### config.mk
export PLATFORM = asap7
export DESIGN_NAME = core_mem_arbiter
export DESIGN_NICKNAME = d
export VERILOG_FILES = /design/src/rtl/core_mem_arbiter.sv
export SDC_FILE = /design/constraint.sdc
export NUM_CORES = 1
export LEC_CHECK = 0
export ABC_AREA = 1
export ABC_CLOCK_PERIOD_IN_PS = 440
export BUFFER_PORTS_ARGS = -buffer_cell BUFx2_ASAP7_75t_R
export CORE_AREA = 2 2 13.8 14
export CORNER = TC
export DETAILED_ROUTE_END_ITERATION = 8
export DIE_AREA = 0 0 15.8 16
export GPL_ROUTABILITY_DRIVEN = 0
export PLACE_DENSITY = 0.8
export RECOVER_POWER = 50
export SYNTH_ARGS = -nofsm -noshare
export SYNTH_HDL_FRONTEND = slang
export SYNTH_SLANG_ARGS = --single-unit
### constraint.sdc
# times in ps, capacitances in fF
create_clock -name clk -period 440 [get_ports clk]
set_input_delay 44 -clock clk [delete_from_list [all_inputs] [get_ports clk]]
set_output_delay 44 -clock clk [all_outputs]
set_load 2 [all_outputs]
### src/rtl/core_mem_arbiter.sv
// core_mem_arbiter
// Arbitrates an instruction-fetch port and a load/store port onto one shared
// memory request/response channel. Only one memory transaction is in flight
// at a time. Data normally has priority. An instruction request is granted
// once MAX_DSTREAK back-to-back data grants have gone by while it waited.
// A core flush that hits an in-flight fetch is absorbed by dropping that
// fetch's response, so the memory handshake is never abandoned half-way.
module core_mem_arbiter #(
    parameter int ADDR_WIDTH  = 32,
    parameter int DATA_WIDTH  = 32,
    parameter int MAX_DSTREAK = 4
) (
    input  logic                      clk,
    input  logic                      rst,

    // instruction fetch port
    input  logic                      i_req_valid,
    output logic                      i_req_ready,
    input  logic [ADDR_WIDTH-1:0]     i_req_addr,
    input  logic                      i_flush,
    output logic                      i_rsp_valid,
    output logic [DATA_WIDTH-1:0]     i_rsp_data,

    // load/store port
    input  logic                      d_req_valid,
    output logic                      d_req_ready,
    input  logic [ADDR_WIDTH-1:0]     d_req_addr,
    input  logic                      d_req_we,
    input  logic [DATA_WIDTH/8-1:0]   d_req_be,
    input  logic [DATA_WIDTH-1:0]     d_req_wdata,
    output logic                      d_rsp_valid,
    output logic [DATA_WIDTH-1:0]     d_rsp_data,

    // shared memory port
    output logic                      m_req_valid,
    input  logic                      m_req_ready,
    output logic [ADDR_WIDTH-1:0]     m_req_addr,
    output logic                      m_req_we,
    output logic [DATA_WIDTH/8-1:0]   m_req_be,
    output logic [DATA_WIDTH-1:0]     m_req_wdata,
    input  logic                      m_rsp_valid,
    input  logic [DATA_WIDTH-1:0]     m_rsp_data
);

    localparam int BE_W  = DATA_WIDTH / 8;
    localparam int CNT_W = (MAX_DSTREAK < 1) ? 1 : $clog2(MAX_DSTREAK + 1);
    localparam logic [CNT_W-1:0] DSTREAK_MAX = CNT_W'(MAX_DSTREAK);

    localparam logic [1:0] ST_IDLE  = 2'd0;
    localparam logic [1:0] ST_ISSUE = 2'd1;
    localparam logic [1:0] ST_WAIT  = 2'd2;

    // Owner encoding; 0 is the reset value, so a cleared owner reads as fetch.
    localparam logic OWN_I = 1'b0;
    localparam logic OWN_D = 1'b1;

    // Streak counter increment that sticks at MAX_DSTREAK instead of wrapping.
    function automatic logic [CNT_W-1:0] sat_inc(input logic [CNT_W-1:0] v);
        if (v >= DSTREAK_MAX) begin
            return DSTREAK_MAX;
        end
        return v + CNT_W'(1);
    endfunction

    // control state
    logic [1:0]        state;
    logic [1:0]        state_nxt;
    logic              owner;
    logic              owner_nxt;
    logic              drop;
    logic              drop_nxt;
    logic [CNT_W-1:0]  dstreak;
    logic [CNT_W-1:0]  dstreak_nxt;

    // request captured at accept, replayed on the memory port
    logic [ADDR_WIDTH-1:0] req_addr_p1;
    logic                  req_we_p1;
    logic [BE_W-1:0]       req_be_p1;
    logic [DATA_WIDTH-1:0] req_wdata_p1;

    // decoded conditions
    logic is_idle;
    logic is_busy;
    logic i_eligible;
    logic starved;
    logic d_grant;
    logic i_grant;
    logic m_fire;
    logic rsp_fire;
    logic i_deliver;
    logic d_deliver;

    // ---- stage 0: arbitration and handshake decode ----

    // Pick the winner in IDLE; data wins unless a live fetch has been starved.
    always_comb begin
        is_idle    = (state == ST_IDLE);
        is_busy    = (state == ST_ISSUE) || (state == ST_WAIT);
        i_eligible = i_req_valid && !i_flush;
        starved    = i_eligible && (dstreak == DSTREAK_MAX);
        d_grant    = is_idle && d_req_valid && !starved;
        i_grant    = is_idle && i_eligible && !d_grant;
        m_fire     = (state == ST_ISSUE) && m_req_ready;
        rsp_fire   = (state == ST_WAIT) && m_rsp_valid;
        i_deliver  = rsp_fire && (owner == OWN_I) && !drop;
        d_deliver  = rsp_fire && (owner == OWN_D);
    end

    // Walk IDLE -> ISSUE -> WAIT -> IDLE, one transaction at a time.
    always_comb begin
        state_nxt = state;
        case (state)
            ST_IDLE: begin
                if (d_grant || i_grant) begin
                    state_nxt = ST_ISSUE;
                end
            end
            ST_ISSUE: begin
                if (m_fire) begin
                    state_nxt = ST_WAIT;
                end
            end
            ST_WAIT: begin
                if (rsp_fire) begin
                    state_nxt = ST_IDLE;
                end
            end
            default: begin
                state_nxt = ST_IDLE;
            end
        endcase
    end

    // Track owner, the data-grant streak and the flushed-fetch drop flag.
    always_comb begin
        owner_nxt   = owner;
        dstreak_nxt = dstreak;
        drop_nxt    = drop;

        if (d_grant) begin
            owner_nxt = OWN_D;
        end else if (i_grant) begin
            owner_nxt = OWN_I;
        end

        // The streak only grows while a fetch is actually waiting, and any
        // idle cycle with no fetch pending forgets the history.
        if (i_grant) begin
            dstreak_nxt = '0;
        end else if (d_grant && i_req_valid) begin
            dstreak_nxt = sat_inc(dstreak);
        end else if (is_idle && !i_req_valid) begin
            dstreak_nxt = '0;
        end

        // The response that retires the transaction also retires the flag,
        // so a flush landing on that same cycle cannot leak into the next
        // fetch.
        if (rsp_fire) begin
            drop_nxt = 1'b0;
        end else if (is_busy && (owner == OWN_I) && i_flush) begin
            drop_nxt = 1'b1;
        end
    end

    // Drive client and memory ports; reset forces every handshake output low.
    always_comb begin
        i_req_ready = i_grant && !rst;
        d_req_ready = d_grant && !rst;

        m_req_valid = (state == ST_ISSUE) && !rst;
        m_req_addr  = req_addr_p1;
        m_req_we    = req_we_p1;
        m_req_be    = req_be_p1;
        m_req_wdata = req_wdata_p1;

        i_rsp_valid = i_deliver && !rst;
        d_rsp_valid = d_deliver && !rst;
        i_rsp_data  = i_rsp_valid ? m_rsp_data : '0;
        d_rsp_data  = d_rsp_valid ? m_rsp_data : '0;
    end

    // ---- stage 1: registered control and captured request ----

    // Control registers.
    always_ff @(posedge clk) begin
        if (rst) begin
            state   <= ST_IDLE;
            owner   <= OWN_I;
            drop    <= 1'b0;
            dstreak <= '0;
        end else begin
            state   <= state_nxt;
            owner   <= owner_nxt;
            drop    <= drop_nxt;
            dstreak <= dstreak_nxt;
        end
    end

    // Capture the winning request; fetches are always full-word reads.
    always_ff @(posedge clk) begin
        if (rst) begin
            req_addr_p1  <= '0;
            req_we_p1    <= 1'b0;
            req_be_p1    <= '0;
            req_wdata_p1 <= '0;
        end else if (d_grant) begin
            req_addr_p1  <= d_req_addr;
            req_we_p1    <= d_req_we;
            req_be_p1    <= d_req_be;
            req_wdata_p1 <= d_req_wdata;
        end else if (i_grant) begin
            req_addr_p1  <= i_req_addr;
            req_we_p1    <= 1'b0;
            req_be_p1    <= '1;
            req_wdata_p1 <= '0;
        end
    end

    // ---- structural invariants ----

    a_rsp_exclusive : assert property (@(posedge clk)
        !(i_rsp_valid && d_rsp_valid));

    a_ready_only_idle : assert property (@(posedge clk) disable iff (rst)
        (state != ST_IDLE) |-> !(i_req_ready || d_req_ready));

    a_single_winner : assert property (@(posedge clk)
        !(i_req_ready && d_req_ready));

    a_state_legal : assert property (@(posedge clk) disable iff (rst)
        state != 2'd3);

    a_drop_is_fetch : assert property (@(posedge clk) disable iff (rst)
        drop |-> (owner == OWN_I));

    a_req_stable : assert property (@(posedge clk) disable iff (rst)
        (m_req_valid && !m_req_ready) |=>
            ($stable(m_req_addr) && $stable(m_req_we) &&
             $stable(m_req_be) && $stable(m_req_wdata)));

endmodule
==> impl_metrics.py <==
metrics = {
    "run_status": {
        "outcome": "complete, but fails checks",
        "violations": "slew limit",
    },
    "die": {
        "start_util": 0.449,
        "die_w_um": 15.8,
        "die_y_um": 16,
        "dieArea_um2": 253,
        "core_area_um2": 136,
        "rows": 43,
        "io_pins": 278,
    },
    "sta": {
        "tightest_slew_ps": 345,
        "setup_slack_ps": 40.3,
        "rsz0062_at_grt": "false",
        "finalSetupViolCount": 0,
        "whs_ps": 2.81,
        "slew_headroom": -0.0781,
        "drv_slew": 44,
        "clock_skew_ps": 3.91,
        "finalSetupTns_ps": 0,
        "fin_crit_sh": 0.908,
        "max_freq_mhz": 2500,
        "layout_min_cycle_time_ps": 400,
        "finalHoldViolations": 0,
    },
    "critical_path": {
        "cp-start-kind": "flop",
        "path_delay_family": "simple AND/OR/NAND/NOR gates",
        "cp_max_fo": 33,
        "crit_type": "reg2out",
        "path_buf_inv": 2,
        "critPathMaxStageDelay_ps": 78,
        "path_cells": "INVx1, NOR2x1, NAND2x1, NOR2x1, AND2x2, BUFx2",
        "endpoint_kind": "output pin",
        "cp.required_ps": 396,
        "cpMostUsedCell": "NOR2x1",
        "slowest_stage": "NOR2x1",
        "crit_arrival_ps": 356,
    },
    "run": {
        "max-cap-violations": 0,
    },
    "route": {
        "routed_wl_um": 2030,
        "avgRoutedWirePerCell_um": 2.10,
        "dr.first_iter.drc_count": 124,
        "vias_per_cell": 6.05,
        "vias": 5840,
        "drcViolationCount": 0,
        "ant_nets": 0,
        "firstDrtPassIters": 4,
    },
    "power": {
        "power_uw": 568,
        "powerDensity_nw_per_um2": 6340,
        "power.leakage_nw": 87.6,
        "peakVddDrop_mv": 2.79,
    },
    "placed_design": {
        "pre_cts_ws_ps": 113,
        "port-buffer-count": 277,
        "dpl_cell_area_um2": 81.7,
        "dpl.cell_count": 873,
        "dp_hpwl_um": 1580,
    },
    "synthesis": {
        "synthesis.nets": 675,
        "syn_area_um2": 61.1,
        "syn_avg_cell_area_um2": 0.114,
        "synth_warnings": 1,
        "synth_cells": 535,
        "yosysSeqAreaShare": 0.363,
        "ys_types": 26,
        "synth_seq_cells": 76,
    },
    "cells_and_area": {
        "syn_to_final_growth_pct": 46.6,
        "finalNonFillerCells": 965,
        "final_layout_size_suffix_gt1_frac": 0.554,
        "antennaDiodeCount": 0,
        "final_area_um2": 89.6,
        "final_util": 0.659,
        "fin_nets": 1014,
    },
    "global_route": {
        "overflow": 0,
        "grt_use_total": 0.0917,
        "grt_pass1_wl_um": 2970,
        "grt_max_degree": 46,
        "grt_pass1_vias": 5566,
    },
    "hold_path": {
        "hp-class": "in2reg",
    },
    "clocking": {
        "clockBufferDepth": 2,
        "clkTransAtPathRegs_ps": 24,
        "cts_hold_buf": 50,
        "cts_tree": "done",
        "cts_setup_buffers": 0,
        "clkLatencyLatePin_ps": 64,
        "clockRootBuffer": "BUFx4",
        "cts_max_level": 3,
        "cts_sinks": 76,
        "ctsResizeCount": 0,
        "numCtsBuffers": 9,
    },
}
synthesized netlist by cell type:
cell | instances | area [um2]
BUFx6f | 3 | 0.437
INVx2 | 3 | 0.175
AO21x2 | 25 | 2.55
AO32x1 | 1 | 0.117
BUFx2 | 16 | 1.17
OA211x2 | 1 | 0.117
DFFHQNx1 | 76 | 22.2
NAND2x1 | 60 | 5.25
BUFx4f | 1 | 0.117
AND3x1 | 34 | 2.97
AND2x2 | 68 | 5.95
AND5x1 | 1 | 0.117
AND4x1 | 1 | 0.102
OAI21x1 | 13 | 1.52
AOI21x1 | 58 | 6.77
NAND2x2 | 3 | 0.437
OA21x2 | 9 | 0.919
NOR3x1 | 1 | 0.160
NAND3x1 | 5 | 0.802
AO21x1 | 10 | 0.875
INVx3 | 1 | 0.0729
XOR2x2 | 1 | 0.160
BUFx3 | 12 | 1.05
OR2x2 | 1 | 0.0875
NOR2x1 | 30 | 2.62
INVx1 | 101 | 4.42
sequential cells by signal, indices dropped and copies added, names as in the netlist:
name / cells
dstreak: 3
state: 2
m_req_be: 4
drop: 1
owner: 1
m_req_we: 1
m_req_addr: 32
m_req_wdata: 32
report_power, final:
group	total [mW]	internal, mW	switching (mW)	leakage (nW)
registers	0.235	0.227	0.00801	17.1
clock network	0.177	0.102	0.0745	3.32
logic	0.156	0.0707	0.0854	67.2
cell usage in the layout, fill, tap and decap left out, types with 2 or more instances in the layout:
cell and instances:
AO21x1 10, INVx2 2, OAI21x1 13, INVx1 102, OA21x2 9, BUFx2 354
BUFx3 6, INVx3 2, NOR2x1 30, BUFx4f 2, AND2x2 68, NAND3x1 5
BUFx4 9, DFFHQNx1 76, NAND2x2 3, AOI21x1 58, NAND2x1 60, BUFx24 2
AO21x2 25, AND3x1 34
final timing paths:
| check | start | endpoint | slack, ps | depth (start not counted) |
|---|---|---|---|---|
| max | state[0] | d_rsp_data[14] | 40 | 6 |
| min reg2reg | m_req_addr[8] | m_req_addr[8] | 71 | 3 |
| max reg2reg | state[1] | m_req_wdata[22] | 71 | 5 |
| min | d_req_addr[29] | m_req_addr[29] | 3 | 3 |
metal layers:
layer / global-route usage / wire length [um] / up-vias
M7: 0 / 0 / -
M6: 0 / 0 / 0
M5: 0.0377 / 139 / 0
M4: 0.0766 / 366 / 148
M3: 0.163 / 859 / 518
M2: 0.177 / 662 / 2860
M1: - / - / 2314
worst register-to-register path: stages, from the launching register on:
cell	delay, ps
DFFHQNx1	75
NAND2x2	27
AOI21x1	15
INVx1	149
AND3x1	72
AO21x1	20
cell type report:
| class | instances | area, um2 |
|---|---|---|
| inverter | 105 | 4.65 |
| multi-input combinational | 322 | 31.5 |
| clock inverter | 2 | 0.190 |
| timing repair buffer | 360 | 26.3 |
| clock buffer | 14 | 2.23 |
| tap | 86 | 2.51 |
| sequential | 76 | 22.2 |
| fill | 685 | 46.5 |
logic make-up (layout without fill, tap and decap cells):
logic type,count (synthesis),count (layout),share of synthesized area
xor+xnor,1,1,0.00262
compound gates,117,117,0.210
simple gates,204,204,0.303
buf+inv,137,481,0.122
flops,76,76,0.363
No activity file was read; power rests on OpenSTA's default activity.
